`config.mk`:
```
export PLATFORM = asap7
export DESIGN_NAME = param_lfsr_flat
export DESIGN_NICKNAME = d
export VERILOG_FILES = /design/src/rtl/param_lfsr_if.sv /design/src/rtl/param_lfsr.sv /design/src/flat_wrapper.sv
export SDC_FILE = /design/constraint.sdc
export NUM_CORES = 1
export LEC_CHECK = 0
export ABC_AREA = 0
export BUFFER_PORTS_ARGS = -buffer_cell BUFx4_ASAP7_75t_R
export CAP_MARGIN = 20
export CORE_UTILIZATION = 58
export CORNER = BC
export CTS_BUF_LIST = BUFx4_ASAP7_75t_R BUFx8_ASAP7_75t_R
export DETAILED_ROUTE_END_ITERATION = 7
export PLACE_DENSITY = 0.89
export SYNTH_ARGS = -nofsm -noshare
export SYNTH_HDL_FRONTEND = slang
export SYNTH_SLANG_ARGS = --single-unit
```
`constraint.sdc`:
```
# times in ps, capacitances in fF
create_clock -name clk_i -period 650 [get_ports clk_i]
set_input_delay 65 -clock clk_i [delete_from_list [all_inputs] [get_ports clk_i]]
set_output_delay 65 -clock clk_i [all_outputs]
set_load 1 [all_outputs]
```
`src/rtl/param_lfsr_if.sv`:
```
// rtl/param_lfsr_if.sv - control/status bundle for the parametrised LFSR
//
// Purpose : groups the LFSR control inputs and status outputs into one port.
// Modports: master drives seed/step/burst controls and observes status;
//           slave (the LFSR) receives controls and drives status.
// Signals : seed_load, seed, step_en, burst_start, burst_len   (master -> slave)
//           state, busy, done, lockup_seen                    (slave -> master)
//           data_in (master -> slave) only when LFSR_MISR_EN is defined
interface param_lfsr_if #(
   parameter int unsigned WIDTH = 64,
   parameter int unsigned CNT_W = 16
);
   logic             seed_load;
   logic [WIDTH-1:0] seed;
   logic             step_en;
   logic             burst_start;
   logic [CNT_W-1:0] burst_len;
   logic [WIDTH-1:0] state;
   logic             busy;
   logic             done;
   logic             lockup_seen;
`ifdef LFSR_MISR_EN
   logic [WIDTH-1:0] data_in;

   modport master (
      output seed_load, seed, step_en, burst_start, burst_len, data_in,
      input  state, busy, done, lockup_seen
   );
   modport slave (
      input  seed_load, seed, step_en, burst_start, burst_len, data_in,
      output state, busy, done, lockup_seen
   );
`else
   modport master (
      output seed_load, seed, step_en, burst_start, burst_len,
      input  state, busy, done, lockup_seen
   );
   modport slave (
      input  seed_load, seed, step_en, burst_start, burst_len,
      output state, busy, done, lockup_seen
   );
`endif
endinterface

```
`src/rtl/param_lfsr.sv`:
```
// rtl/param_lfsr.sv - parametrised XNOR Fibonacci LFSR with bursts and lock-up recovery
//
// Purpose : XNOR-feedback Fibonacci LFSR with seed load, free-run stepping,
//           counted bursts with a done pulse, and all-ones lock-up recovery.
// Ports   : clk_i       rising-edge clock
//           rst_ni      asynchronous active-low reset
//           bus         param_lfsr_if.slave (controls in, state/busy/done/lockup_seen out)
// Config  : LFSR_MISR_EN - when defined, bus.data_in is XORed into every step
//           (MISR compression), including the lock-up recovery value.
module param_lfsr #(
   parameter int unsigned      WIDTH     = 64,
   parameter logic [WIDTH-1:0] TAPS      = 64'h0000_0000_8000_2101,
   parameter logic [WIDTH-1:0] RESET_VAL = '0,
   parameter int unsigned      CNT_W     = 16
) (
   input logic         clk_i,
   input logic         rst_ni,
   param_lfsr_if.slave bus
);

   typedef enum logic {IDLE, BURST} fsm_e;

   fsm_e             fsm_q, fsm_d;
   logic [CNT_W-1:0] cnt_q, cnt_d;
   logic [WIDTH-1:0] state_q, state_d;
   logic             done_q, done_d;
   logic             lockup_q, lockup_d;

   logic             fb;
   logic             all_ones;
   logic [WIDTH-1:0] step_val;
   logic             do_step;
   logic             burst_last;

   // Datapath: value the state takes if it steps this edge.
   always_comb begin
      fb       = ~^(state_q & TAPS);
      all_ones = &state_q;
      // All-ones is a fixed point under XNOR feedback; escape to RESET_VAL.
      if (all_ones) begin
         step_val = RESET_VAL;
      end else begin
         step_val = {fb, state_q[WIDTH-1:1]};
      end
`ifdef LFSR_MISR_EN
      step_val = step_val ^ bus.data_in;
`endif
   end

   assign burst_last = (cnt_q == CNT_W'(1));

   // A burst start consumes the edge, so free-run stepping only happens in
   // IDLE when neither seed load nor burst start is requested.
   assign do_step = !bus.seed_load &&
                    ((fsm_q == BURST) || (!bus.burst_start && bus.step_en));

   // State register
   always_ff @(posedge clk_i or negedge rst_ni) begin
      if (!rst_ni) begin
         fsm_q    <= IDLE;
         cnt_q    <= '0;
         state_q  <= RESET_VAL;
         done_q   <= 1'b0;
         lockup_q <= 1'b0;
      end else begin
         fsm_q    <= fsm_d;
         cnt_q    <= cnt_d;
         state_q  <= state_d;
         done_q   <= done_d;
         lockup_q <= lockup_d;
      end
   end

   // Next-state logic: FSM and burst counter
   always_comb begin
      fsm_d = fsm_q;
      cnt_d = cnt_q;
      case (fsm_q)
         IDLE: begin
            if (!bus.seed_load && bus.burst_start && (bus.burst_len != '0)) begin
               fsm_d = BURST;
               cnt_d = bus.burst_len;
            end
         end
         BURST: begin
            if (bus.seed_load) begin
               fsm_d = IDLE;
               cnt_d = '0;
            end else begin
               cnt_d = cnt_q - CNT_W'(1);
               if (burst_last) begin
                  fsm_d = IDLE;
               end
            end
         end
         default: begin
            fsm_d = IDLE;
            cnt_d = '0;
         end
      endcase
   end

   // Output logic: LFSR state, done pulse, sticky lock-up flag
   always_comb begin
      state_d  = state_q;
      done_d   = 1'b0;
      lockup_d = lockup_q;
      if (bus.seed_load) begin
         // Seed is taken verbatim; an all-ones seed is caught on its next step.
         state_d  = bus.seed;
         lockup_d = 1'b0;
      end else begin
         if (do_step) begin
            state_d = step_val;
            if (all_ones) begin
               lockup_d = 1'b1;
            end
         end
         if (fsm_q == BURST) begin
            done_d = burst_last;
         end else if (bus.burst_start && (bus.burst_len == '0)) begin
            done_d = 1'b1;
         end
      end
   end

   assign bus.state       = state_q;
   assign bus.busy        = (fsm_q == BURST);
   assign bus.done        = done_q;
   assign bus.lockup_seen = lockup_q;

endmodule

```
`src/flat_wrapper.sv`:
```
// flat-port wrapper written by rule: the top's interface ports become plain ports
module param_lfsr_flat 
#(
   parameter int unsigned      WIDTH     = 64,
   parameter logic [WIDTH-1:0] TAPS      = 64'h0000_0000_8000_2101,
   parameter logic [WIDTH-1:0] RESET_VAL = '0,
   parameter int unsigned      CNT_W     = 16
)
  (clk_i, rst_ni, bus_seed_load, bus_seed, bus_step_en, bus_burst_start, bus_burst_len, bus_state, bus_busy, bus_done, bus_lockup_seen);
  param_lfsr_if #(.WIDTH(WIDTH), .CNT_W(CNT_W)) bus_i ();
  input logic clk_i;
  input logic rst_ni;
  input wire logic [$bits(bus_i.seed_load)-1:0] bus_seed_load;
  input wire logic [$bits(bus_i.seed)-1:0] bus_seed;
  input wire logic [$bits(bus_i.step_en)-1:0] bus_step_en;
  input wire logic [$bits(bus_i.burst_start)-1:0] bus_burst_start;
  input wire logic [$bits(bus_i.burst_len)-1:0] bus_burst_len;
  output wire logic [$bits(bus_i.state)-1:0] bus_state;
  output wire logic [$bits(bus_i.busy)-1:0] bus_busy;
  output wire logic [$bits(bus_i.done)-1:0] bus_done;
  output wire logic [$bits(bus_i.lockup_seen)-1:0] bus_lockup_seen;
  assign bus_i.seed_load = bus_seed_load;
  assign bus_i.seed = bus_seed;
  assign bus_i.step_en = bus_step_en;
  assign bus_i.burst_start = bus_burst_start;
  assign bus_i.burst_len = bus_burst_len;
  assign bus_state = bus_i.state;
  assign bus_busy = bus_i.busy;
  assign bus_done = bus_i.done;
  assign bus_lockup_seen = bus_i.lockup_seen;
  param_lfsr #(.WIDTH(WIDTH), .TAPS(TAPS), .RESET_VAL(RESET_VAL), .CNT_W(CNT_W)) u_core (.clk_i(clk_i), .rst_ni(rst_ni), .bus(bus_i));
endmodule
```
==> impl_results.rst, run 1 <==
.. list-table::
   :header-rows: 1

   * - Metric
     - Value
   * - Count of distinct cell types in the synthesized netlist
     - 29
   * - Syn Inst Count
     - 385
   * - Synth Register Bits
     - 83
   * - Number of DRC violations after detailed-routing iteration 0
     - 217
   * - Global routing M2 resource utilization
     - 27.7%
   * - Total Negative Setup Slacks
     - 0 ps
   * - TritonCTS clock tree
     - built
   * - Share of post-route cells with drive strength above 1
     - 43.1%
   * - Fmax
     - 3.10 GHz
   * - Length of the first detailed-routing pass in iterations
     - 4
   * - M3 track demand over resource in global routing
     - 24.5%
   * - Number of vias in the routed layout
     - 5287
   * - Chip Height
     - 12.4 um
   * - Clock slew at the register clock pins of the worst setup and hold paths
     - 20 ps
   * - Largest incremental delay on the critical path
     - 103 ps
   * - Nature of the critical path startpoint
     - register
   * - Initial core utilization
     - 59.0%
   * - Clock buffers created by TritonCTS
     - 9
   * - Total grt overflow
     - 0
   * - # IOs
     - 152
   * - Commonest cells after routing, fill and taps aside
     - BUFx4_ASAP7_75t_R, INVx1_ASAP7_75t_R, DFFASRHQNx1_ASAP7_75t_R, TIEHIx1_ASAP7_75t_R, AO222x2_ASAP7_75t_R
   * - M4 track demand over resource
     - 4.11%
   * - Global placement routability congestion
     - 0.577
   * - Number of maximum-capacitance constraint violations
     - 0
   * - Clk buf depth
     - 2
   * - Routed wl M3
     - 750 um
   * - Most area-hungry cell type in the Yosys netlist
     - DFFASRHQNx1_ASAP7_75t_R
   * - Startpoint of the worst register-to-register path
     - u_core.bus.busy
   * - Wire length after detailed routing
     - 1560 um
   * - Maximum number of pins on one net before global-route repair
     - 84
   * - Worst reg-to-reg setup slack
     - 343 ps
   * - Hold Buf Count CTS
     - 0
   * - Worst Skew
     - 3.96 ps
   * - Path category of the worst min-delay check
     - primary input to async pin
   * - Final non-filler cell area
     - 82.9 um^2
   * - Final critical delay including setup and external delays
     - 323 ps
   * - Die width
     - 12.4 um
   * - CTS resizes
     - 0
   * - Per-cell routed wire length
     - 2.29 um
   * - Number of hold-slack violations in the final timing report
     - 0
   * - Final setup viols
     - 0
   * - Routed wl M4
     - 257 um
   * - Share of the clock period used by the worst path after layout
     - 49.7%
   * - Most area-consuming cells after synthesis
     - DFFASRHQNx1_ASAP7_75t_R, AO222x2_ASAP7_75t_R, INVx1_ASAP7_75t_R
   * - Worst VDD drop
     - 3210 uV
   * - R2R cell count
     - 3
   * - Worst-path maximum fanout
     - 28
   * - Clock Latency Late Sink
     - 49 ps
   * - Data arrival time at the worst-slack endpoint
     - 258 ps
   * - Number of DRC violations after detailed routing
     - 0
   * - H-Tree Level Count
     - 3
   * - Estimated wirelength of the detail-placed design
     - 1170 um
   * - Critical Setup Path Class
     - register to output port
   * - Standard cell area after detailed placement
     - 81.1 um^2
   * - Capturing element type of the critical path
     - output port
   * - Area added between synthesis and finish
     - 32.7%
   * - Total of warnings raised by yosys
     - 1
   * - Std cell rows
     - 38
   * - RSZ-0062 raised after global routing
     - no
   * - Global Route Usage Sum
     - 12.4%
   * - Post CTS Setup Buffer Count
     - 0
   * - Static leakage
     - 37.4 nW
   * - Post-synthesis instance area
     - 62.5 um^2
   * - Reg-to-reg critical path endpoint
     - u_core.bus.state[44]
   * - First-pass GRT wire length
     - 2410 um
   * - Library cell contributing the largest single delay on the critical path
     - DFFASRHQNx1_ASAP7_75t_R
   * - Most common library cell in the layout ignoring fill and taps
     - BUFx4_ASAP7_75t_R
   * - Slew headroom
     - 34.6%
   * - M2 Routed Length
     - 458 um
   * - Layer with the highest usage
     - M2
   * - Fin nets
     - 686
   * - Routed via count divided by cell count
     - 7.75
   * - Number of input and output port buffers inserted
     - 151
   * - Clock root buffer
     - BUFx4_ASAP7_75t_R
   * - Synthesized area per cell
     - 0.162 um^2
   * - Fraction of synthesized cell area taken by the top area cell type
     - 50.4%
   * - Required time of the critical path
     - 585 ps
   * - Number of global-route vias before repair
     - 4807
   * - Area of the die
     - 153 um^2
   * - CORE AREA
     - 106 um^2
   * - Antenna diode count
     - 0
   * - Final-report max-slew violation count
     - 0
   * - Power density relative to cell area
     - 8330 mW/mm^2
   * - Sequential element share of the synthesized area
     - 50.4%
   * - Clock net sink count
     - 83
   * - Slew at the pin with the worst max-slew slack
     - 209 ps
   * - Ordered cell list for the critical path
     - INVx1 > BUFx4
   * - Result of the run
     - complete, no violations
   * - Number of nets with antenna violations after routing
     - 0
[final cells by class]
| class | count | area [um^2] |
|---|---|---|
| clock buffer | 9 | 0.919 |
| clock inverter | 7 | 0.816 |
| fill | 487 | 23.0 |
| inverter | 83 | 3.63 |
| multi-input combinational | 190 | 24.8 |
| sequential | 83 | 31.5 |
| tap | 76 | 2.22 |
| tie | 83 | 3.63 |
| timing repair buffer | 151 | 15.4 |
[where the power goes]
group | total (mW) | switching [mW] | internal, mW
sequential | 0.273 | 0.0477 | 0.225
clock | 0.113 | 0.0725 | 0.0402
combinational | 0.304 | 0.132 | 0.173
total | 0.690 | 0.252 | 0.438
[worst max path at each step]
| stage | start | endpoint | slack (ps) | cells after the start |
|---|---|---|---|---|
| detailed placement | bus_seed_load | u_core.bus.state[55] | 353 | 4 |
| floorplan | u_core.bus.state[31] | u_core.bus.state[27] | 435 | 7 |
| global placement | bus_seed_load | u_core.bus.state[57] | 353 | 4 |
| finish | u_core.bus.busy | bus_busy | 327 | 2 |
| global route | u_core.bus.busy | bus_busy | 322 | 2 |
| CTS | u_core.bus.busy | bus_busy | 336 | 2 |
[cells by family (layout without fill, tap and decap cells)]
logic type / after synthesis / in the layout / share of synthesized area [%]
flops: 83 / 83 / 50.4
simple gates: 76 / 76 / 11.8
buf+inv: 111 / 250 / 9.90
xor+xnor: 11 / 11 / 2.82
compound gates: 103 / 103 / 25.0
other cells: 1 / 83 / 0.0700
[stage by stage]
step,std cells,total power [mW],setup WS [ps],hold slack (ps),util [%]
detailed placement,666,0.578,353,40.0,76.7
floorplan,467,0.488,435,38.3,-
finish,682,0.690,327,29.3,78.3
global placement,666,0.572,353,39.8,76.7
global route,682,0.709,322,32.7,78.3
CTS,682,0.687,336,35.4,78.3
[routing by layer]
metal / part of all wire, % / vias up
M6: 0 / 0
M7: 0 / -
M1: - / 1819
M4: 16 / 107
M3: 48 / 582
M2: 29 / 2779
M5: 6.2 / 0
[state kept, by name (all words and copies together) (netlist names)]
name,count
u_core.bus.done,1
u_core.bus.busy,1
u_core.bus.lockup_seen,1
u_core.bus.state,64
u_core.cnt_q,16
[Yosys cell counts, drive strengths merged]
library cell	n
DFFASRHQN	83
INV	83
AO222	64
BUF	28
OR4	16
AND3	14
AND4	10
AO21	10
AND2	9
XNOR2	9
OR5	8
OA21	7
OR3	7
AO32	5
AOI21	5
NAND2	5
AO22	4
NOR2	4
AO221	3
AO33	2
XOR2	2
AND5	1
AOI211	1
AOI22	1
NAND3	1
OAI21	1
OR2	1
TIEHI	1
[worst max-delay path: cells and delay by family (launching register included)]
family / cells / cell delay (ps)
flops: 1 / 103
buf+inv: 2 / 98
Note: power is estimated with default switching activity, not from simulation.
==> run 2: changes to the inputs <==
- CORE_UTILIZATION: 58 -> 54
- PLACE_DENSITY: 0.89 -> 0.84
- clock period: 650 -> 340 ps (I/O delays scaled with it)
==> run 2 against run 1 <==
First-iteration DRC count shrank 32%. Global-route usage down 0.83 points. Critical path depth rose by 4. Die area rose by 6.2%. Critical path type is now register to register. Worst hold slack got worse by 25 ps.
==> impl_results.rst, run 2 (same netlist as run 1, synthesis figures left out) <==
.. list-table::
   :header-rows: 1

   * - Metric
     - Value
   * - Slew headroom
     - 48.7%
   * - CTS resizes
     - 0
   * - Internal power
     - 0.850 mW
   * - Maximum number of pins on one net before global-route repair
     - 84
   * - Final critical delay including setup and external delays
     - 275 ps
   * - Capturing element type of the critical path
     - register
   * - Total Negative Setup Slacks
     - 0 ps
   * - Die width
     - 12.8 um
   * - Place WS
     - 76.1 ps
   * - Worst VDD drop
     - 6350 uV
   * - Fraction of power spent switching nets
     - 36.3%
   * - Max reg flops
     - 64
   * - Clock slew at the register clock pins of the worst setup and hold paths
     - 25 ps
   * - Clock Latency Late Sink
     - 50 ps
   * - M2 Routed Length
     - 487 um
   * - Fin nets
     - 689
   * - Clock share of power
     - 17.4%
   * - Clk buf depth
     - 2
   * - # IOs
     - 152
   * - Final setup viols
     - 0
   * - Antenna diode count
     - 0
   * - Area added between synthesis and finish
     - 33.5%
   * - Initial core utilization
     - 55.5%
   * - Total grt overflow
     - 0
   * - Power spent charging and discharging nets
     - 0.484 mW
   * - Global Route Usage Sum
     - 11.5%
   * - First-pass GRT wire length
     - 2440 um
   * - Number of DRC violations after detailed-routing iteration 0
     - 148
   * - Share of post-route cells with drive strength above 1
     - 43.3%
   * - Clock root buffer
     - BUFx4_ASAP7_75t_R
   * - Required time of the critical path
     - 382 ps
   * - Static leakage
     - 37.8 nW
   * - RSZ-0062 raised after global routing
     - no
   * - TritonCTS clock tree
     - built
   * - Commonest cells after routing, fill and taps aside
     - BUFx4_ASAP7_75t_R, INVx1_ASAP7_75t_R, DFFASRHQNx1_ASAP7_75t_R, TIEHIx1_ASAP7_75t_R, AO222x2_ASAP7_75t_R
   * - Routed wl M3
     - 750 um
   * - Chip Height
     - 12.8 um
   * - Final Worst Setup Slack
     - 64.8 ps
   * - Proportion of power drawn by flip-flops and latches
     - 38.2%
   * - Post CTS Setup Buffer Count
     - 0
   * - Data arrival time at the worst-slack endpoint
     - 318 ps
   * - Share of the clock period used by the worst path after layout
     - 80.9%
   * - CORE AREA
     - 113 um^2
   * - Area of the die
     - 163 um^2
   * - Number of hold-slack violations in the final timing report
     - 0
   * - Per-cell routed wire length
     - 2.27 um
   * - Routed via count divided by cell count
     - 7.54
   * - Number of global-route vias before repair
     - 4807
   * - Path category of the worst min-delay check
     - primary input to register
   * - Clock net sink count
     - 83
   * - Number of input and output port buffers inserted
     - 151
   * - Estimated wirelength of the detail-placed design
     - 1190 um
   * - Number of maximum-capacitance constraint violations
     - 0
   * - Number of vias in the routed layout
     - 5182
   * - Global placement routability congestion
     - 0.554
   * - Part of the total power dissipated in combinational logic
     - 44.4%
   * - H-Tree Level Count
     - 3
   * - Nature of the critical path startpoint
     - register
   * - Most common library cell in the layout ignoring fill and taps
     - BUFx4_ASAP7_75t_R
   * - Worst reg-to-reg setup slack
     - 65 ps
   * - Worst Skew
     - 5.73 ps
   * - Clock buffers created by TritonCTS
     - 9
   * - Power density relative to cell area
     - 16000 mW/mm^2
   * - Routed wl M4
     - 224 um
   * - Length of the first detailed-routing pass in iterations
     - 5
   * - Hold Buf Count CTS
     - 0
   * - Fmax
     - 3.63 GHz
   * - Std cell rows
     - 39
   * - Number of nets with antenna violations after routing
     - 0
   * - Wire length after detailed routing
     - 1560 um
   * - Result of the run
     - complete, no violations
   * - Critical Setup Path Class
     - register to register
   * - Number of DRC violations after detailed routing
     - 0
   * - Final-report max-slew violation count
     - 0
   * - Worst-path maximum fanout
     - 35
   * - Slew at the pin with the worst max-slew slack
     - 164 ps
-- run 2: path summary, 6_finish.rpt --
| check | from | to | cells after the start |
|---|---|---|---|
| setup / recovery | u_core.bus.state[48] | u_core.bus.state[42] | 6 |
| hold / removal | bus_seed[62] | u_core.bus.state[62] | 2 |
| setup reg to reg | u_core.bus.state[48] | u_core.bus.state[42] | 6 |
| hold reg to reg | u_core.bus.lockup_seen | u_core.bus.lockup_seen | 1 |
| max in group asynchronous | rst_ni | u_core.bus.state[42] | 1 |
| min in group asynchronous | rst_ni | u_core.cnt_q[12] | 1 |
-- run 2: final cells by class --
type / instances / area (um^2)
fillers: 583 / 29.2
clock buffers: 10 / 1.09
tie cells: 83 / 3.63
inverters: 83 / 3.63
multi-input cells: 190 / 24.8
repair buffers: 154 / 15.7
clock inverters: 6 / 0.787
well taps: 78 / 2.27
flip-flops and latches: 83 / 31.5
-- run 2: worst max-delay path: stages, from the launching register on --
cell and delay, ps:
DFFASRHQNx1_ASAP7_75t_R 46, OR4x1_ASAP7_75t_R 28, OR5x1_ASAP7_75t_R 35, OR4x1_ASAP7_75t_R 32, OA21x2_ASAP7_75t_R 49, BUFx6f_ASAP7_75t_R 35
AO222x2_ASAP7_75t_R 34
-- run 2: per-stage QoR --
| stage | power [mW] | util (%) | cell area, um^2 | hold slack, ps | cells |
|---|---|---|---|---|---|
| CTS | 1.33 | 74.1 | 83.4 | 4.21 | 687 |
| finish | 1.33 | 74.1 | 83.4 | 4.65 | 687 |
| floorplan | 0.933 | - | 66.0 | 17.1 | 467 |
| global placement | 1.10 | 72.4 | 81.5 | 39.4 | 671 |
| global route | 1.37 | 74.1 | 83.4 | 3.32 | 687 |
| detailed placement | 1.11 | 72.4 | 81.5 | 40.2 | 671 |
-- run 2: power by group through the flow --
stage | Clock [mW] | Combinational (mW) | Sequential [mW]
after floorplan | 0 | 0.431 | 0.501
after global placement | 0 | 0.583 | 0.516
after detailed placement | 0 | 0.588 | 0.518
after CTS | 0.233 | 0.590 | 0.509
after global routing | 0.244 | 0.614 | 0.515
final | 0.232 | 0.593 | 0.509
-- run 2: per-layer routing --
| layer | share of wire, % | track usage, % |
|---|---|---|
| M3 | 48 | 22.6 |
| M2 | 31 | 26.0 |
| M6 | 0 | 0 |
| M4 | 14 | 3.25 |
| M5 | 6.3 | 5.27 |
| M7 | 0 | 0 |
==> run 3: changes to the inputs <==
- clock period: 340 -> 255 ps (I/O delays scaled with it)
==> run 3 against run 2 <==
The run now ends with negative hold slack unresolved. First-iteration DRC count rose by 74%. Clock-buffer cell count up 1. Combinational power rose by 38%. Clock skew shrank 2.2 ps. Die area did not move. Sequential share of layout area down 2.1 points. Global-route usage is 0.59 points higher. Clock power grew 31%. Maximum frequency up 10%. Register-to-register slack got worse by 59 ps. Via count rose by 8.0%. Largest power group unchanged.
==> impl_results.rst, run 3 (same netlist as run 1, synthesis figures left out) <==
.. list-table::
   :header-rows: 1

   * - Metric
     - Value
   * - Clock buffers created by TritonCTS
     - 9
   * - Per-cell routed wire length
     - 2.22 um
   * - # IOs
     - 152
   * - Standard cell area after detailed placement
     - 81.9 um^2
   * - Power density relative to cell area
     - 20500 mW/mm^2
   * - Number of maximum-capacitance constraint violations
     - 0
   * - Std cell rows
     - 39
   * - Required time of the critical path
     - 298 ps
   * - Share of post-route cells with drive strength above 1
     - 49.1%
   * - Area added between synthesis and finish
     - 41.4%
   * - Final setup viols
     - 0
   * - Fraction of power spent switching nets
     - 35.8%
   * - Fmax
     - 4.01 GHz
   * - Global placement routability congestion
     - 0.568
   * - Static leakage
     - 40.9 nW
   * - Result of the run
     - finished, violations left
   * - Number of global-route vias before repair
     - 5107
   * - Number of DRC violations after detailed-routing iteration 0
     - 258
   * - Chip Height
     - 12.8 um
   * - Antenna diode count
     - 0
   * - Total placed cells including tap cells
     - 675
   * - Slew headroom
     - 31.2%
   * - Path category of the worst min-delay check
     - primary input to async pin
   * - Clock slew at the register clock pins of the worst setup and hold paths
     - 21 ps
   * - Number of nets with antenna violations after routing
     - 0
   * - Number of hold-slack violations in the final timing report
     - 2
   * - Number of input and output port buffers inserted
     - 151
   * - Length of the first detailed-routing pass in iterations
     - 4
   * - Critical Setup Path Class
     - register to register
   * - Nature of the critical path startpoint
     - register
   * - Part of the total power dissipated in combinational logic
     - 45.4%
   * - Most common library cell in the layout ignoring fill and taps
     - BUFx4_ASAP7_75t_R
   * - Worst Skew
     - 3.50 ps
   * - Failing checks
     - negative hold slack
   * - Crit. Startpoint
     - u_core.bus.state[50]
   * - Capturing element type of the critical path
     - register
   * - Power spent charging and discharging nets
     - 0.647 mW
   * - Startpoint of the worst register-to-register path
     - u_core.bus.state[50]
   * - Post-layout instance count excluding filler cells
     - 756
   * - H-Tree Level Count
     - 3
   * - Clock share of power
     - 16.9%
   * - TritonCTS clock tree
     - built
   * - Data arrival time at the worst-slack endpoint
     - 293 ps
   * - Number of DRC violations after detailed routing
     - 0
   * - Internal power
     - 1.16 mW
   * - Routed wl M3
     - 831 um
   * - Wire length after detailed routing
     - 1680 um
   * - Final non-filler cell area
     - 88.3 um^2
   * - Tightest hold margin
     - -1.79 ps
   * - Clock net sink count
     - 83
   * - Maximum number of pins on one net before global-route repair
     - 84
   * - Worst VDD drop
     - 7850 uV
   * - Die width
     - 12.8 um
   * - Initial core utilization
     - 55.5%
   * - Clock Latency Late Sink
     - 48 ps
   * - Clock root buffer
     - BUFx4_ASAP7_75t_R
   * - Fin nets
     - 758
   * - Commonest cells after routing, fill and taps aside
     - BUFx4_ASAP7_75t_R, INVx1_ASAP7_75t_R, DFFASRHQNx1_ASAP7_75t_R, TIEHIx1_ASAP7_75t_R, BUFx2_ASAP7_75t_R
   * - Global Route Usage Sum
     - 12.1%
   * - Post-layout power
     - 1.81 mW
   * - M2 Routed Length
     - 498 um
   * - Worst-path maximum fanout
     - 51
   * - Final Worst Setup Slack
     - 5.83 ps
   * - Clk buf depth
     - 2
   * - Place WS
     - 24.5 ps
   * - Routed wl M4
     - 243 um
   * - Max reg flops
     - 64
   * - Area of the die
     - 163 um^2
   * - Total grt overflow
     - 0
   * - Total Negative Setup Slacks
     - 0 ps
   * - Final-report max-slew violation count
     - 0
   * - CORE AREA
     - 113 um^2
   * - Slew at the pin with the worst max-slew slack
     - 220 ps
   * - Routed via count divided by cell count
     - 7.41
   * - CTS resizes
     - 0
   * - First-pass GRT wire length
     - 2550 um
   * - RSZ-0062 raised after global routing
     - no
   * - Number of vias in the routed layout
     - 5599
   * - Share of the clock period used by the worst path after layout
     - 97.7%
   * - Final critical delay including setup and external delays
     - 249 ps
   * - Proportion of power drawn by flip-flops and latches
     - 37.7%
   * - Estimated wirelength of the detail-placed design
     - 1220 um
[run 3: per-layer routing]
layer / track usage (%) / share of wire (%)
M2: 27.3 / 30
M3: 24.1 / 49
M4: 3.38 / 14
M5: 5.29 / 6.4
M6: 0 / 0
M7: 0 / 0
[run 3: final timing paths]
path	endpoint	slack, ps	cells after the start
setup / recovery	u_core.bus.state[27]	6	6
hold / removal	u_core.cnt_q[12]	-2	2
setup reg to reg	u_core.bus.state[27]	6	6
hold reg to reg	u_core.bus.lockup_seen	42	1
max in group asynchronous	u_core.bus.state[57]	188	2
min in group clk_i	u_core.bus.state[19]	3	2
[run 3: critical path, cell delays in order (launching register included)]
cell	delay, ps
DFFASRHQNx1_ASAP7_75t_R	47
OR4x1_ASAP7_75t_R	29
OR5x1_ASAP7_75t_R	39
OR4x1_ASAP7_75t_R	30
OA21x2_ASAP7_75t_R	20
BUFx6f_ASAP7_75t_R	23
AO222x2_ASAP7_75t_R	41
[run 3: per-stage QoR]
step	hold WS, ps	util, %
finish	-1.79	78.4
global route	0.157	78.4
CTS	0.00198	76.2
detailed placement	39.9	72.8
global placement	39.6	72.8
floorplan	8.60	-
[run 3: timing repair]
item | 4_1_cts | 5_1_grt
setup buffers | 0 | 0
endpoints found under the hold margin | 31 | 39
hold buffers | 31 | 34
[run 3: power groups by stage]
stage          clock network [mW]  registers, mW  logic (mW)
2_1_floorplan                   0          0.668       0.575
3_3_place_gp                    0          0.688       0.782
3_5_place_dp                    0          0.690       0.791
4_1_cts                     0.306          0.679       0.803
5_1_grt                     0.321          0.688       0.849
6_report                    0.305          0.681       0.820
[run 3: cell type report]
cell class	instances	area, um^2
Clock buffer	11	1.20
Inverter	83	3.63
Timing Repair Buffer	223	20.9
Sequential cell	83	31.5
Fill cell	517	24.3
Tap cell	78	2.27
Multi-Input combinational cell	190	24.8
Tie cell	83	3.63
Clock inverter	5	0.452
